**src/rtl/clk_ratio_meter_pkg.sv**
```systemverilog
// Shared definitions for the clock ratio meter: FSM encoding and the
// match-counter width helper.
package clk_meter_pkg;

    typedef enum logic [1:0] {
        IDLE    = 2'd0,
        ARM     = 2'd1,
        MEASURE = 2'd2
    } state_e;

    // Bits needed to count 0..lock_cnt consecutive matching periods.
    function automatic int match_width(input int lock_cnt);
        return $clog2(lock_cnt + 1);
    endfunction

endpackage

```
**src/rtl/clk_ratio_meter_if.sv**
```systemverilog
// Measurement bus of the clock ratio meter: signal under test and enable in,
// period/high-time results and status flags out.
interface clk_ratio_meter_if #(
    parameter int CNT_W = 16
);
    logic             sig_in;
    logic             meas_en;
    logic [CNT_W-1:0] period;
    logic [CNT_W-1:0] high_time;
    logic             valid;
    logic             locked;
    logic             timeout;

    modport master (
        output sig_in, meas_en,
        input  period, high_time, valid, locked, timeout
    );

    modport slave (
        input  sig_in, meas_en,
        output period, high_time, valid, locked, timeout
    );
endinterface

```
**src/rtl/clk_ratio_meter_sync_edge_det.sv**
```systemverilog
// Multi-flop synchronizer for an asynchronous input plus rising-edge detect
// on the synchronized value.
module sync_edge_det #(
    parameter int SYNC_STAGES = 2
) (
    input  logic clk,
    input  logic rst,
    input  logic sig_i,
    output logic sync_out_o,
    output logic edge_o
);
    logic [SYNC_STAGES-1:0] sync_q;
    logic [SYNC_STAGES-1:0] sync_d;
    logic                   prev_q;

    generate
        for (genvar gi = 0; gi < SYNC_STAGES; gi++) begin : g_sync
            if (gi == 0) begin : g_first
                assign sync_d[gi] = sig_i;
            end else begin : g_rest
                assign sync_d[gi] = sync_q[gi-1];
            end
        end
    endgenerate

    always_ff @(posedge clk or negedge rst) begin
        if (!rst) begin
            sync_q <= '0;
            prev_q <= 1'b0;
        end else begin
            sync_q <= sync_d;
            prev_q <= sync_q[SYNC_STAGES-1];
        end
    end

    assign sync_out_o = sync_q[SYNC_STAGES-1];
    assign edge_o     = sync_q[SYNC_STAGES-1] & ~prev_q;

endmodule

```
**src/rtl/clk_ratio_meter.sv**
```systemverilog
// Measures period and high time of a slow clock-derived input in system-clock
// cycles, with lock (stable period) and timeout (input stopped) status.
module clk_ratio_meter
    import clk_meter_pkg::*;
#(
    parameter int CNT_W       = 16,
    parameter int LOCK_CNT    = 4,
    parameter int SYNC_STAGES = 2
) (
    input  logic              clk,
    input  logic              rst,
    clk_ratio_meter_if.slave  bus
);
    localparam int             MW       = match_width(LOCK_CNT);
    localparam logic [CNT_W-1:0] CNT_MAX  = '1;
    localparam logic [CNT_W-1:0] CNT_ONE  = CNT_W'(1);
    localparam logic [MW-1:0]    LOCK_MAX = MW'(LOCK_CNT);
    localparam logic [MW-1:0]    M_ONE    = MW'(1);

    state_e           state_q, state_d;
    logic [CNT_W-1:0] cnt_q, cnt_d;
    logic [CNT_W-1:0] hcnt_q, hcnt_d;
    logic [MW-1:0]    match_q, match_d;
    logic [CNT_W-1:0] period_q, period_d;
    logic [CNT_W-1:0] high_q, high_d;
    logic             valid_q, valid_d;
    logic             locked_q, locked_d;
    logic             timeout_q, timeout_d;

    logic             sync_out;
    logic             edge_det;
    logic [CNT_W:0]   cnt_inc, hcnt_inc;
    logic [CNT_W-1:0] cnt_sat, hcnt_sat;
    logic [MW-1:0]    match_inc;

    sync_edge_det #(.SYNC_STAGES(SYNC_STAGES)) u_sync (
        .clk        (clk),
        .rst        (rst),
        .sig_i      (bus.sig_in),
        .sync_out_o (sync_out),
        .edge_o     (edge_det)
    );

    // One extra bit of headroom so the counters clamp instead of wrapping.
    assign cnt_inc   = {1'b0, cnt_q} + (CNT_W+1)'(1);
    assign hcnt_inc  = {1'b0, hcnt_q} + {{CNT_W{1'b0}}, sync_out};
    assign cnt_sat   = cnt_inc[CNT_W]  ? CNT_MAX : cnt_inc[CNT_W-1:0];
    assign hcnt_sat  = hcnt_inc[CNT_W] ? CNT_MAX : hcnt_inc[CNT_W-1:0];
    assign match_inc = (match_q == LOCK_MAX) ? LOCK_MAX : match_q + M_ONE;

    always_comb begin
        state_d   = state_q;
        cnt_d     = cnt_q;
        hcnt_d    = hcnt_q;
        match_d   = match_q;
        period_d  = period_q;
        high_d    = high_q;
        valid_d   = 1'b0;
        timeout_d = timeout_q;

        if (!bus.meas_en) begin
            state_d = IDLE;
            cnt_d   = '0;
            hcnt_d  = '0;
            match_d = '0;
        end else begin
            case (state_q)
                IDLE: begin
                    state_d = ARM;
                    cnt_d   = '0;
                    hcnt_d  = '0;
                end
                ARM: begin
                    if (edge_det) begin
                        state_d = MEASURE;
                        cnt_d   = '0;
                        hcnt_d  = CNT_ONE;
                    end else begin
                        cnt_d = cnt_sat;
                        if (cnt_sat == CNT_MAX) begin
                            timeout_d = 1'b1;
                            match_d   = '0;
                        end
                    end
                end
                MEASURE: begin
                    // An edge in the saturating cycle still reports a result.
                    if (edge_det) begin
                        period_d  = cnt_sat;
                        high_d    = hcnt_q;
                        valid_d   = 1'b1;
                        timeout_d = 1'b0;
                        cnt_d     = '0;
                        hcnt_d    = CNT_ONE;
                        if (match_q == '0 || cnt_sat != period_q) begin
                            match_d = M_ONE;
                        end else begin
                            match_d = match_inc;
                        end
                    end else begin
                        cnt_d  = cnt_sat;
                        hcnt_d = hcnt_sat;
                        if (cnt_sat == CNT_MAX) begin
                            timeout_d = 1'b1;
                            match_d   = '0;
                            state_d   = ARM;
                        end
                    end
                end
                default: state_d = IDLE;
            endcase
        end

        locked_d = (match_d == LOCK_MAX);
    end

    always_ff @(posedge clk or negedge rst) begin
        if (!rst) begin
            state_q   <= IDLE;
            cnt_q     <= '0;
            hcnt_q    <= '0;
            match_q   <= '0;
            period_q  <= '0;
            high_q    <= '0;
            valid_q   <= 1'b0;
            locked_q  <= 1'b0;
            timeout_q <= 1'b0;
        end else begin
            state_q   <= state_d;
            cnt_q     <= cnt_d;
            hcnt_q    <= hcnt_d;
            match_q   <= match_d;
            period_q  <= period_d;
            high_q    <= high_d;
            valid_q   <= valid_d;
            locked_q  <= locked_d;
            timeout_q <= timeout_d;
        end
    end

    assign bus.period    = period_q;
    assign bus.high_time = high_q;
    assign bus.valid     = valid_q;
    assign bus.locked    = locked_q;
    assign bus.timeout   = timeout_q;

endmodule

```
**src/flat_wrapper.sv**
```systemverilog
// flat-port wrapper written by rule: the top's interface ports become plain ports
module clk_ratio_meter_flat import clk_meter_pkg::*;
#(
    parameter int CNT_W       = 16,
    parameter int LOCK_CNT    = 4,
    parameter int SYNC_STAGES = 2
)
  (clk, rst, bus_sig_in, bus_meas_en, bus_period, bus_high_time, bus_valid, bus_locked, bus_timeout);
  clk_ratio_meter_if #(.CNT_W(CNT_W)) bus_i ();
  input  logic clk;
  input  logic rst;
  input wire logic [$bits(bus_i.sig_in)-1:0] bus_sig_in;
  input wire logic [$bits(bus_i.meas_en)-1:0] bus_meas_en;
  output wire logic [$bits(bus_i.period)-1:0] bus_period;
  output wire logic [$bits(bus_i.high_time)-1:0] bus_high_time;
  output wire logic [$bits(bus_i.valid)-1:0] bus_valid;
  output wire logic [$bits(bus_i.locked)-1:0] bus_locked;
  output wire logic [$bits(bus_i.timeout)-1:0] bus_timeout;
  assign bus_i.sig_in = bus_sig_in;
  assign bus_i.meas_en = bus_meas_en;
  assign bus_period = bus_i.period;
  assign bus_high_time = bus_i.high_time;
  assign bus_valid = bus_i.valid;
  assign bus_locked = bus_i.locked;
  assign bus_timeout = bus_i.timeout;
  clk_ratio_meter #(.CNT_W(CNT_W), .LOCK_CNT(LOCK_CNT), .SYNC_STAGES(SYNC_STAGES)) u_core (.clk(clk), .rst(rst), .bus(bus_i));
endmodule
```
**config.mk**
```make
export PLATFORM = ihp-sg13g2
export DESIGN_NAME = clk_ratio_meter_flat
export DESIGN_NICKNAME = d
export VERILOG_FILES = /design/src/rtl/clk_ratio_meter_pkg.sv /design/src/rtl/clk_ratio_meter_if.sv /design/src/rtl/clk_ratio_meter_sync_edge_det.sv /design/src/rtl/clk_ratio_meter.sv /design/src/flat_wrapper.sv
export SDC_FILE = /design/constraint.sdc
export NUM_CORES = 1
export LEC_CHECK = 0
export BUFFER_PORTS_ARGS = -buffer_cell sg13g2_buf_4
export CORE_UTILIZATION = 62
export DETAILED_ROUTE_END_ITERATION = 16
export MAX_ROUTING_LAYER = Metal4
export PLACE_DENSITY = 0.82
export SKIP_CTS_REPAIR_TIMING = 1
export SLEW_MARGIN = 20
export SYNTH_ARGS = -nofsm -noshare
export SYNTH_HDL_FRONTEND = slang
export SYNTH_HIERARCHICAL = 1
export SYNTH_SLANG_ARGS = --single-unit
export TNS_END_PERCENT = 100
```
**constraint.sdc**
```tcl
create_clock -name clk -period 4.1 [get_ports clk]
set_input_delay 0.41 -clock clk [delete_from_list [all_inputs] [get_ports clk]]
set_output_delay 0.41 -clock clk [all_outputs]
set_load 0.01 [all_outputs]
```
**ihp-sg13g2_excerpts/config.mk**
```make
# From ihp-sg13g2/config.mk (excerpt)
# A value set with ?= is a default, which the design's own settings replace.
export DONT_USE_CELLS += \
sg13g2_lgcp_1 \
sg13g2_sighold \
sg13g2_slgcp_1 \
sg13g2_dfrbp_2
export IO_PLACER_V ?= Metal2
export IO_PLACER_H ?= Metal3
export MIN_ROUTING_LAYER    ?= Metal2
export MAX_ROUTING_LAYER    ?= Metal5
```
**ihp-sg13g2_excerpts/tech.lef**
```lef
# From ihp-sg13g2/lef/sg13g2_tech.lef (excerpt)
LAYER Metal1
  TYPE ROUTING ;
  DIRECTION HORIZONTAL ;
  PITCH 0.42 ;
  WIDTH 0.16 ;
END Metal1
LAYER Metal2
  TYPE ROUTING ;
  DIRECTION VERTICAL ;
  PITCH 0.48 ;
  WIDTH 0.20 ;
END Metal2
LAYER Metal3
  TYPE ROUTING ;
  DIRECTION HORIZONTAL ;
  PITCH 0.42 ;
  WIDTH 0.20 ;
END Metal3
LAYER Metal4
  TYPE ROUTING ;
  DIRECTION VERTICAL ;
  PITCH 0.48 ;
  WIDTH 0.20 ;
END Metal4
LAYER Metal5
  TYPE ROUTING ;
  DIRECTION HORIZONTAL ;
  PITCH 0.42 ;
  WIDTH 0.20 ;
END Metal5
# From ihp-sg13g2/lef/sg13g2_stdcell.lef (excerpt)
SITE CoreSite
  CLASS CORE ;
  SIZE 0.48 BY 3.78 ;
END CoreSite
```
**ihp-sg13g2_excerpts/setRC.tcl**
```tcl
# From ihp-sg13g2/setRC.tcl (excerpt)
# Resistance in kohm and capacitance in pF, per um of wire. Final timing uses extracted values instead.
set_layer_rc -layer Metal2 -resistance 2.53519E-03 -capacitance 1.69121E-04
set_layer_rc -layer Metal3 -resistance 1.54329E-03 -capacitance 1.82832E-04
set_layer_rc -layer Metal4 -resistance 6.31424E-04 -capacitance 1.66454E-04
set_layer_rc -layer Metal5 -resistance 6.84051E-04 -capacitance 8.57431E-05
set_wire_rc -signal -resistance 2.07259E-03 -capacitance 1.73072E-04
set_wire_rc -clock -resistance 2.48603E-03 -capacitance 1.44812E-04
```
**ihp-sg13g2_excerpts/cells.lib**
```liberty
/* Parts of the Liberty data used for synthesis and timing (excerpt, values as in the source). It
   holds, for a selection of cell families, the type with the most total area after synthesis. It
   also covers part of the worst setup path after synthesis. Some of that path's arcs have their
   delay table, with only the index points near the path's slews and loads. Of an arc's conditions,
   only those that set its delay on the path are kept. The other tables are samples, cut to their
   first index points. Other cells, attributes and tables are omitted. */
/* ihp-sg13g2/lib/sg13g2_stdcell_typ_1p20V_25C.lib */
library (sg13g2_stdcell_typ_1p20V_25C) {
  delay_model : table_lookup;
  capacitive_load_unit (1,pf);
  leakage_power_unit : "1pW";
  time_unit : "1ns";
  voltage_unit : "1V";
  input_threshold_pct_fall : 50;
  input_threshold_pct_rise : 50;
  nom_temperature : 25;
  nom_voltage : 1.2;
  output_threshold_pct_fall : 50;
  output_threshold_pct_rise : 50;
  slew_lower_threshold_pct_fall : 20;
  slew_lower_threshold_pct_rise : 20;
  slew_upper_threshold_pct_fall : 80;
  slew_upper_threshold_pct_rise : 80;
  operating_conditions (sg13g2_stdcell_typ_1p20V_25C) {
    process : 1;
    temperature : 25;
    voltage : 1.2;
  }
  lu_table_template (TIMING_DELAY_7x7ds1) {
    variable_1 : input_net_transition;
    variable_2 : total_output_net_capacitance;
  }
  power_lut_template (passive_POWER_7x1ds1) {
    variable_1 : input_transition_time;
  }
  cell (sg13g2_a21oi_1) {
    area : 9.072;
    cell_leakage_power : 114.477;
    pin (Y) {
      direction : "output";
      function : "!((A1*A2)+B1)";
      timing () {
        related_pin : "A2";
        timing_sense : negative_unate;
        timing_type : combinational;
        cell_fall (TIMING_DELAY_7x7ds1) {
          index_1 ("0.174, 0.3294, 0.6408");
          index_2 ("0.001, 0.0234");
          values ( \
            "0.0914559, 0.207923", \
            "0.117786, 0.261257", \
            "0.153592, 0.344823" \
          );
        }
      }
    }
    pin (A1) {
      direction : "input";
      capacitance : 0.00301392;
    }
    pin (A2) {
      direction : "input";
      capacitance : 0.00304949;
    }
    pin (B1) {
      direction : "input";
      capacitance : 0.00287829;
    }
  }
  cell (sg13g2_a221oi_1) {
    area : 14.5152;
    pin (Y) {
      direction : "output";
      function : "!((A1*A2)+(B1*B2)+C1)";
      timing () {
        related_pin : "A2";
        timing_sense : negative_unate;
        timing_type : combinational;
        when : "(A1 * B1 * !B2 * !C1)";
        cell_rise (TIMING_DELAY_7x7ds1) {
          index_1 ("0.0186, 0.0966, 0.174");
          index_2 ("0.001, 0.0234");
          values ( \
            "0.118621, 0.318279", \
            "0.148888, 0.349803", \
            "0.16945, 0.373222" \
          );
        }
      }
    }
    pin (A1) {
      direction : "input";
      capacitance : 0.00296655;
    }
    pin (A2) {
      direction : "input";
      capacitance : 0.00300247;
    }
    pin (B1) {
      direction : "input";
      capacitance : 0.00292453;
    }
    pin (B2) {
      direction : "input";
      capacitance : 0.00302059;
    }
    pin (C1) {
      direction : "input";
      capacitance : 0.0028559;
    }
  }
  cell (sg13g2_buf_8) {
    area : 23.5872;
    pin (X) {
      direction : "output";
      function : "A";
      timing () {
        related_pin : "A";
        timing_sense : positive_unate;
        timing_type : combinational;
        cell_rise (TIMING_DELAY_7x7ds1) {
          index_1 ("0.0186, 0.0966");
          index_2 ("0.001, 0.1872, 0.312");
          values ( \
            "0.0558704, 0.128711, 0.172578", \
            "0.0936785, 0.167695, 0.211413" \
          );
        }
      }
    }
    pin (A) {
      direction : "input";
      capacitance : 0.00856578;
    }
  }
  cell (sg13g2_dfrbpq_1) {
    area : 48.9888;
    cell_leakage_power : 510.516;
    pin (Q) {
      direction : "output";
      function : "IQ";
      timing () {
        related_pin : "CLK";
        timing_sense : non_unate;
        timing_type : rising_edge;
        cell_rise (TIMING_DELAY_7x7ds1) {
          index_1 ("0.0186, 0.0966");
          index_2 ("0.001, 0.0234, 0.039");
          values ( \
            "0.156312, 0.221556, 0.264872", \
            "0.193883, 0.259702, 0.303134" \
          );
        }
      }
    }
    pin (CLK) {
      direction : "input";
      capacitance : 0.00276968;
      internal_power () {
        rise_power (passive_POWER_7x1ds1) {
          index_1 ("0.0186, 0.0966");
          values ( \
            "0.0110468, 0.0106605" \
          );
        }
      }
    }
    pin (D) {
      direction : "input";
      capacitance : 0.00141962;
    }
    pin (RESET_B) {
      direction : "input";
      capacitance : 0.00508666;
    }
    ff (IQ,IQN) {
      clear : "RESET_B'";
      clocked_on : "CLK";
      next_state : "D";
    }
  }
  cell (sg13g2_mux2_1) {
    area : 18.144;
    cell_leakage_power : 246.339;
    pin (X) {
      direction : "output";
      function : "(!S*A0)+(S*A1)";
    }
    pin (A0) {
      direction : "input";
      capacitance : 0.00278055;
    }
    pin (A1) {
      direction : "input";
      capacitance : 0.00288461;
    }
    pin (S) {
      direction : "input";
      capacitance : 0.00505031;
    }
  }
  cell (sg13g2_nand2_1) {
    area : 7.2576;
    cell_leakage_power : 81.2456;
    pin (Y) {
      direction : "output";
      function : "!(A*B)";
    }
    pin (A) {
      direction : "input";
      capacitance : 0.00288593;
    }
    pin (B) {
      direction : "input";
      capacitance : 0.00297812;
    }
  }
  cell (sg13g2_nand4_1) {
    area : 10.8864;
    pin (Y) {
      direction : "output";
      function : "!(A*B*C*D)";
      timing () {
        related_pin : "C";
        timing_sense : negative_unate;
        timing_type : combinational;
        cell_fall (TIMING_DELAY_7x7ds1) {
          index_1 ("0.0186, 0.0966");
          index_2 ("0.001, 0.0234");
          values ( \
            "0.0791897, 0.257114", \
            "0.10484, 0.287102" \
          );
        }
      }
    }
    pin (A) {
      direction : "input";
      capacitance : 0.00287103;
    }
    pin (B) {
      direction : "input";
      capacitance : 0.00301034;
    }
    pin (C) {
      direction : "input";
      capacitance : 0.00302907;
    }
    pin (D) {
      direction : "input";
      capacitance : 0.00299934;
    }
  }
  cell (sg13g2_nor4_2) {
    area : 21.7728;
    pin (Y) {
      direction : "output";
      function : "!(A+B+C+D)";
      timing () {
        related_pin : "B";
        timing_sense : negative_unate;
        timing_type : combinational;
        cell_rise (TIMING_DELAY_7x7ds1) {
          index_1 ("0.0186, 0.0966, 0.174");
          index_2 ("0.001, 0.0468");
          values ( \
            "0.106402, 0.381209", \
            "0.131772, 0.407908", \
            "0.148284, 0.429142" \
          );
        }
      }
    }
    pin (A) {
      direction : "input";
      capacitance : 0.00575888;
    }
    pin (B) {
      direction : "input";
      capacitance : 0.00571716;
    }
    pin (C) {
      direction : "input";
      capacitance : 0.00567206;
    }
    pin (D) {
      direction : "input";
      capacitance : 0.00553397;
    }
  }
  cell (sg13g2_o21ai_1) {
    area : 9.072;
    cell_leakage_power : 126.64;
    pin (Y) {
      direction : "output";
      function : "!((A1+A2)*B1)";
    }
    pin (A1) {
      direction : "input";
      capacitance : 0.00337155;
    }
    pin (A2) {
      direction : "input";
      capacitance : 0.0033406;
    }
    pin (B1) {
      direction : "input";
      capacitance : 0.00320963;
    }
  }
  cell (sg13g2_xor2_1) {
    area : 14.5152;
    pin (X) {
      direction : "output";
      function : "(A^B)";
      timing () {
        related_pin : "B";
        timing_sense : non_unate;
        timing_type : combinational;
        cell_rise (TIMING_DELAY_7x7ds1) {
          index_1 ("0.0186, 0.0966, 0.174, 0.3294");
          index_2 ("0.001, 0.0234, 0.039");
          values ( \
            "0.0503842, 0.183117, 0.273298", \
            "0.0767082, 0.215298, 0.305925", \
            "0.0917659, 0.242442, 0.334193", \
            "0.110112, 0.290423, 0.388171" \
          );
        }
      }
    }
    pin (A) {
      direction : "input";
      capacitance : 0.00574527;
    }
    pin (B) {
      direction : "input";
      capacitance : 0.00513561;
    }
  }
}
```
# [Word level (Yosys, flattened, before mapping)]
# Cells that the tools add are included.
[word_totals] ff_bits=75 in_bits=4 output_inout_bits=35 elab_cells=65
[classes] addsub=3 n_eq_ne=12 mux=28 n_bitwise=2 reduce_logical=9
[op_table] operator="16-bit 2-to-1 mux" n=7
[op_table] operator="16-bit case mux with 3 select lines" n=1
[op_table] operator="16-bit case mux with 2 select lines" n=1
[op_table] operator="3-bit 2-to-1 mux" n=6
[op_table] operator="16-bit by 1-bit adder with 17-bit output" n=1
[op_table] operator="16-bit by 1-bit adder with 17-bit output (second input constant)" n=1
[op_table] operator="16-bit == test (second input constant)" n=1
[op_table] operator="16-bit != test" n=1
[op_table] operator="3-bit by 2-bit != test with 1-bit output (second input constant)" n=3
[op_table] operator="3-bit AND reduction" n=3
[op_table] operator="2-bit 2-to-1 mux" n=4
[op_table] operator="3-bit == test (second input constant)" n=2
[op_table] operator="1-bit 2-to-1 mux" n=6
[op_table] operator="2-bit case mux with 3 select lines" n=1
[op_table] operator="3-bit case mux with 2 select lines" n=1
[op_table] operator="4-bit by 1-bit != test with 1-bit output (second input constant)" n=1
[op_table] operator="3-bit by 1-bit adder with 3-bit output (second input constant)" n=1
[op_table] operator="3-bit zero test" n=1
[op_table] operator="3-bit != test (second input constant)" n=1
[op_table] operator="2-bit by 1-bit == test with 1-bit output (second input constant)" n=1
[op_table] operator="2-bit == test (second input constant)" n=1
[op_table] operator="2-bit zero test" n=1
[op_table] operator="2-bit != test (second input constant)" n=1
[op_table] operator="1-bit case mux with 2 select lines" n=1
[op_table] operator="other kinds (6)" n=6

# [Logic depth before layout (Yosys ltp)]
[logic_depth] word_depth=9 mapped_depth=11 mapped_depth_nobuf=8

# [Hierarchy]
# The synthesis kept the hierarchy.
[by_module_without_submodules] module="clk_ratio_meter" n_inst=1 cells_each=521 area_per_inst_um2=7845.0 seq_area_each_um2=3527.2
[by_module_without_submodules] module="sync_edge_det" n_inst=1 cells_each=4 area_per_inst_um2=159.7 seq_area_each_um2=147.0

# [Worst setup path after synthesis]
# No wires, ideal clock.
[synth_path] path_type="register -> register" start="register u_core.cnt_q[4]" end="register u_core.locked_q, in the netlist u_core/bus.locked" setup_time_ns=0.139 arrival_ns=1.579 t_required_ns=3.961 path_slack_ns=2.382 stages_incl_launch_ff=11 path_buffers=2 synth_period_minus_slack_ns=1.718 cell_sequence="dfrbpq_1 -> buf_8 -> nand4_1 -> buf_4 -> nor4_2 -> a21oi_1 -> xor2_1 -> nand3_1 -> nor4_2 -> nand3_1 -> a221oi_1"
[synth_between] elab_chain_len=9 word_cells_on_any_way=12 classes_between="add/sub (1); eq/ne (3); mux (7); reduce/logical (1)"
[synth_lines] element="start: declaration" line="clk_ratio_meter.sv:21" source="logic [CNT_W-1:0] cnt_q, cnt_d;"
[synth_lines] element="start signal: assignment" line="clk_ratio_meter.sv:130" source="cnt_q <= cnt_d;"
[synth_lines] element="16-bit by 1-bit adder with 17-bit output (*)" line="clk_ratio_meter.sv:45" source="assign cnt_inc = {1'b0, cnt_q} + (CNT_W+1)'(1);"
[synth_lines] element="16-bit 2-to-1 mux (*)" line="clk_ratio_meter.sv:47" source="assign cnt_sat = cnt_inc[CNT_W] ? CNT_MAX : cnt_inc[CNT_W-1:0];"
[synth_lines] element="16-bit != test" line="clk_ratio_meter.sv:95" source="if (match_q == '0 || cnt_sat != period_q) begin"
[synth_lines] element="1-bit logical OR" line="clk_ratio_meter.sv:95"
[synth_lines] element="3-bit 2-to-1 mux" line="clk_ratio_meter.sv:95"
[synth_lines] element="3-bit 2-to-1 mux" line="clk_ratio_meter.sv:88" source="if (edge_det) begin"
[synth_lines] element="3-bit case mux with 2 select lines (*)" line="clk_ratio_meter.sv:67" source="case (state_q)"
[synth_lines] element="3-bit 2-to-1 mux (*)" line="clk_ratio_meter.sv:61" source="if (!bus.meas_en) begin"
[synth_lines] element="3-bit == test (*)" line="clk_ratio_meter.sv:114" source="locked_d = (match_d == LOCK_MAX);"
[synth_lines] element="named net u_core.locked_d" line="clk_ratio_meter.sv:27" source="logic locked_q, locked_d;"
[synth_lines] element="end signal: assignment" line="clk_ratio_meter.sv:136" source="locked_q <= locked_d;"
[synth_lines] element="end: declaration" line="clk_ratio_meter.sv:27"
# Mark *: on every way through the listed nets, which the timed path passes. The rest lies on a longest branch.
# A chain may end at the register's enable or synchronous reset.

# [Final worst setup path]
# Ends and elaborated chain as after synthesis.

# [The excerpt's cells in the synthesized netlist]
[synth_cells_by_type] cell="dfrbpq_1" n=75 area_um2=3674.2
[synth_cells_by_type] cell="o21ai_1" n=75 area_um2=680.4
[synth_cells_by_type] cell="nand2_1" n=59 area_um2=428.2
[synth_cells_by_type] cell="a21oi_1" n=47 area_um2=426.4
[synth_cells_by_type] cell="mux2_1" n=20 area_um2=362.9
[synth_cells_by_type] cell="xor2_1" n=11 area_um2=159.7
[synth_cells_by_type] cell="nand4_1" n=10 area_um2=108.9
[synth_cells_by_type] cell="a221oi_1" n=6 area_um2=87.1
[synth_cells_by_type] cell="nor4_2" n=4 area_um2=87.1
[synth_cells_by_type] cell="buf_8" n=2 area_um2=47.2
[synth_cells_by_type] cell="types not in the excerpt (23)" n=216 area_um2=1942.7
[synth_cells_by_type] cell="total" n=525 area_um2=8004.6

# [Slew, load and delay along the worst setup path after synthesis]
# No wires, ideal clock.
[synth_path_start] path_type="register -> register" launch_clk_at_ns=0.0000
[synth_path_arcs] cell="dfrbpq_1" arc="CLK->Q" edges="rise->rise" input_slew_ns=0.0000 load_pF=0.0087 arc_delay_ns=0.1698
[synth_path_arcs] cell="buf_8" arc="A->X" edges="rise->rise" input_slew_ns=0.0467 load_pF=0.0232 arc_delay_ns=0.0782
[synth_path_arcs] cell="nand4_1" arc="C->Y" edges="rise->fall" input_slew_ns=0.0263 load_pF=0.0060 arc_delay_ns=0.1216
[synth_path_arcs] cell="buf_4" arc="A->X" edges="fall->fall" input_slew_ns=0.1073 load_pF=0.0378 arc_delay_ns=0.1293
[synth_path_arcs] cell="nor4_2" arc="B->Y" edges="fall->rise" input_slew_ns=0.0456 load_pF=0.0241 arc_delay_ns=0.2540
[synth_path_arcs] cell="a21oi_1" arc="A2->Y" edges="rise->fall" input_slew_ns=0.2613 load_pF=0.0111 arc_delay_ns=0.1658
[synth_path_arcs] cell="xor2_1" arc="B->X" edges="fall->rise" input_slew_ns=0.1115 load_pF=0.0031 arc_delay_ns=0.0929
[synth_path_arcs] cell="nand3_1" arc="B->Y" edges="rise->fall" input_slew_ns=0.0585 load_pF=0.0057 arc_delay_ns=0.0961
[synth_path_arcs] cell="nor4_2" arc="B->Y" edges="fall->rise" input_slew_ns=0.0791 load_pF=0.0124 arc_delay_ns=0.1949
[synth_path_arcs] cell="nand3_1" arc="C->Y" edges="rise->fall" input_slew_ns=0.1687 load_pF=0.0054 arc_delay_ns=0.1284
[synth_path_arcs] cell="a221oi_1" arc="A2->Y" edges="fall->rise" input_slew_ns=0.0856 load_pF=0.0014 arc_delay_ns=0.1483
[synth_path_end] arrival_ns=1.5793 t_required_ns=3.9611 path_slack_ns=2.3818

==> results.ini <==
[worst_hold_path]
min_path_type = in -> reg

[floorplan]
ios = 39
fp.dieH_um = 149
fp.dieW_um = 149
core_area_um2 = 12400
nWellTaps = 0
dieArea_um2 = 22100
rows = 29
start_util = 0.645

[worst_setup_path]
path_max_fanout = 8
crit_arrival_ns = 2.41
cp-end-kind = register
crit_type = reg -> reg
required_ns = 4.29
worstSetupStartpointType = register

[cells_and_area]
area_growth_pct = 11.0
stdcell_count = 581
finalNetCount = 582
regArea_um2 = 3670
fill_cells = 597
multi_input_area_um2 = 3780
antenna-diode-count = 0
drive_above_1_share = 0.107

[logic_synthesis]
avgSynthCellArea_um2 = 15.2
synth_top_area_cell = dfrbpq_1
synth_top_area_share = 0.459
ys_warn_count = 5
synth-seq-area-share = 0.459
synth_area_leaders = dfrbpq_1 46%, o21ai_1 8.5%, nand2_1 5.3%
synth_ff_type = dfrbpq_1
synth_seq_cells = 75
netlist_instances = 525
syn-cell-area_um2 = 8010
synth_commonest_cells = 75 x dfrbpq_1, 75 x o21ai_1, 59 x nand2_1
synth.distinct_cells = 33
synth_nets = 529

[global_routing]
grt_pass1_wl_mm = 24.5
first_global_vias = 3918
antenna_found_initial = 0
grt_max_degree = 17
track_usage = 0.132
grt-ovfl-total = 0

[sta]
worstMarginPinSlew_ns = 0.363
hold_viol_final = 0
fmax_mhz = 451
slew_headroom = 0.855
drv_slew = 0
clock_skew_ns = 0.00434
setup_tns_ns = 0
setup_viol = 0
drv_fanout = 1
grt_setup_unrepaired = no
post-route-period-util = 0.541
fin_crit_ns = 2.22

[routing]
num_vias = 4057
drc = 0
first_iter_violations = 473
drt_first_pass_iters = 4
detail-route-antenna-nets = 0
wl_per_cell_um = 25.5
metal3_length_mm = 6.45
metal2_length_mm = 7.46
vias_per_cell = 6.98
drt-total-wl_mm = 14.8
dr_wl_metal4_um = 875

[status]
status = finished, violations left
failed_checks = max-fanout violations

[clock_network]
h-tree-depth = 4
clkTransAtPathRegs_ns = 0.03
cts_tree = done
cts.sinks = 75
cts_made_buffers = 17
clock_path_buffers = 2
insertion_delay_ns = 0.34
cts-root-buf = buf_4

[power]
ir_worst_vdd_v = 0.00245
p_leak_nw = 268
power.density_nw_per_um2 = 179

[placement]
placed_cells = 559
port_buffers = 38
gp_congestion = 0.595
dp_hpwl_mm = 11.2

[job]
drv_cap = 0

## routing by layer
layer   up-vias  track usage  share of wire
Metal5        -            -              0
Metal4        0            0          0.059
Metal3      165        0.143           0.44
Metal2     1908        0.251           0.50
Metal1     1984            -              -
## through the flow
step | power, mW | hold slack, ns | setup WS (ns) | area [um^2] | util
6_report | 1.59 | 0.163 | 1.88 | 8890 | 0.716
5_1_grt | 1.64 | 0.125 | 1.67 | 8890 | 0.716
4_1_cts | 1.60 | 0.145 | 1.93 | 8890 | 0.716
3_5_place_dp | 1.11 | 0.191 | 1.96 | 8470 | 0.682
3_3_place_gp | 1.10 | 0.184 | 2.04 | 8470 | 0.682
2_1_floorplan | 1.07 | 0.184 | 2.38 | 8010 | -
## registers in the layout, summed over array words and instances, names as in the netlist
name,count
u_core/bus.period,16
u_core/cnt_q,16
u_core/bus.high_time,16
u_core/match_q,3
u_core/u_sync/prev_q,1
u_core/bus.locked,1
u_core/hcnt_q,16
u_core/bus.valid,1
u_core/u_sync/sync_q,2
u_core/bus.timeout,1
u_core/state_q,2
## critical path, cell delays in order (launching register included)
cell      delay (ns)
dfrbpq_1        0.26
nand4_1         0.25
buf_1           0.21
nor4_2          0.33
a21oi_1         0.22
xor2_1          0.12
nand3_1         0.11
nor4_2          0.23
nand3_1         0.16
a221oi_1        0.18
## area by class of cell
cell class	count	area share
inverters	32	0.0196
clock buffers	17	0.0441
repair buffers	78	0.0947
multi-input cells	374	0.425
flip-flops and latches	75	0.413
clock inverters	5	0.00306
## power breakdown
group	switching, mW	internal, mW	total (mW)
clock network	0.194	0.298	0.492
registers	0.0117	1.00	1.02
logic	0.0460	0.0335	0.0795
total	0.252	1.34	1.59
## worst paths after layout
path,startpoint,end,slack [ns],cells after the start
max,u_core/cnt_q[4],u_core/bus.locked,1.88,9
min,bus_sig_in,u_core/u_sync/sync_q[0],0.16,1
max reg2reg,u_core/cnt_q[4],u_core/bus.locked,1.88,9
min reg2reg,u_core/u_sync/sync_q[0],u_core/u_sync/sync_q[1],0.20,0
max in group asynchronous,rst,u_core/bus.period[5],2.85,5
min in group asynchronous,rst,u_core/u_sync/sync_q[1],0.27,1
## cell families after synthesis
logic type | share of synthesized area
simple gates | 0.209
compound gates | 0.181
buf+inv | 0.0691
flops | 0.459
xor+xnor | 0.0363
mux | 0.0453
## cell usage in the layout, fill, tap and decap left out
cell       n
buf_1     40
buf_8     16
nor3_1    11
a221oi_1   6
o21ai_1   75
a21o_1     9
nand4_1   10
or4_1      3
nand3_1   18
and4_1     6
nand2b_1   6
nor4_1     4
nand2_2    1
xnor2_1    9
dfrbpq_1  75
nor2b_2    1
nor2_1    30
nor2b_1    8
nand2_1   59
and2_1    12
a21oi_1   47
buf_4     39
nor4_2     4
or3_1      2
xor2_1    11
a22oi_1   13
nand3b_1   1
or2_1      2
mux2_1    20
inv_1     37
and3_1     5
nor3_2     1
No activity file was read; power rests on OpenSTA's default activity.
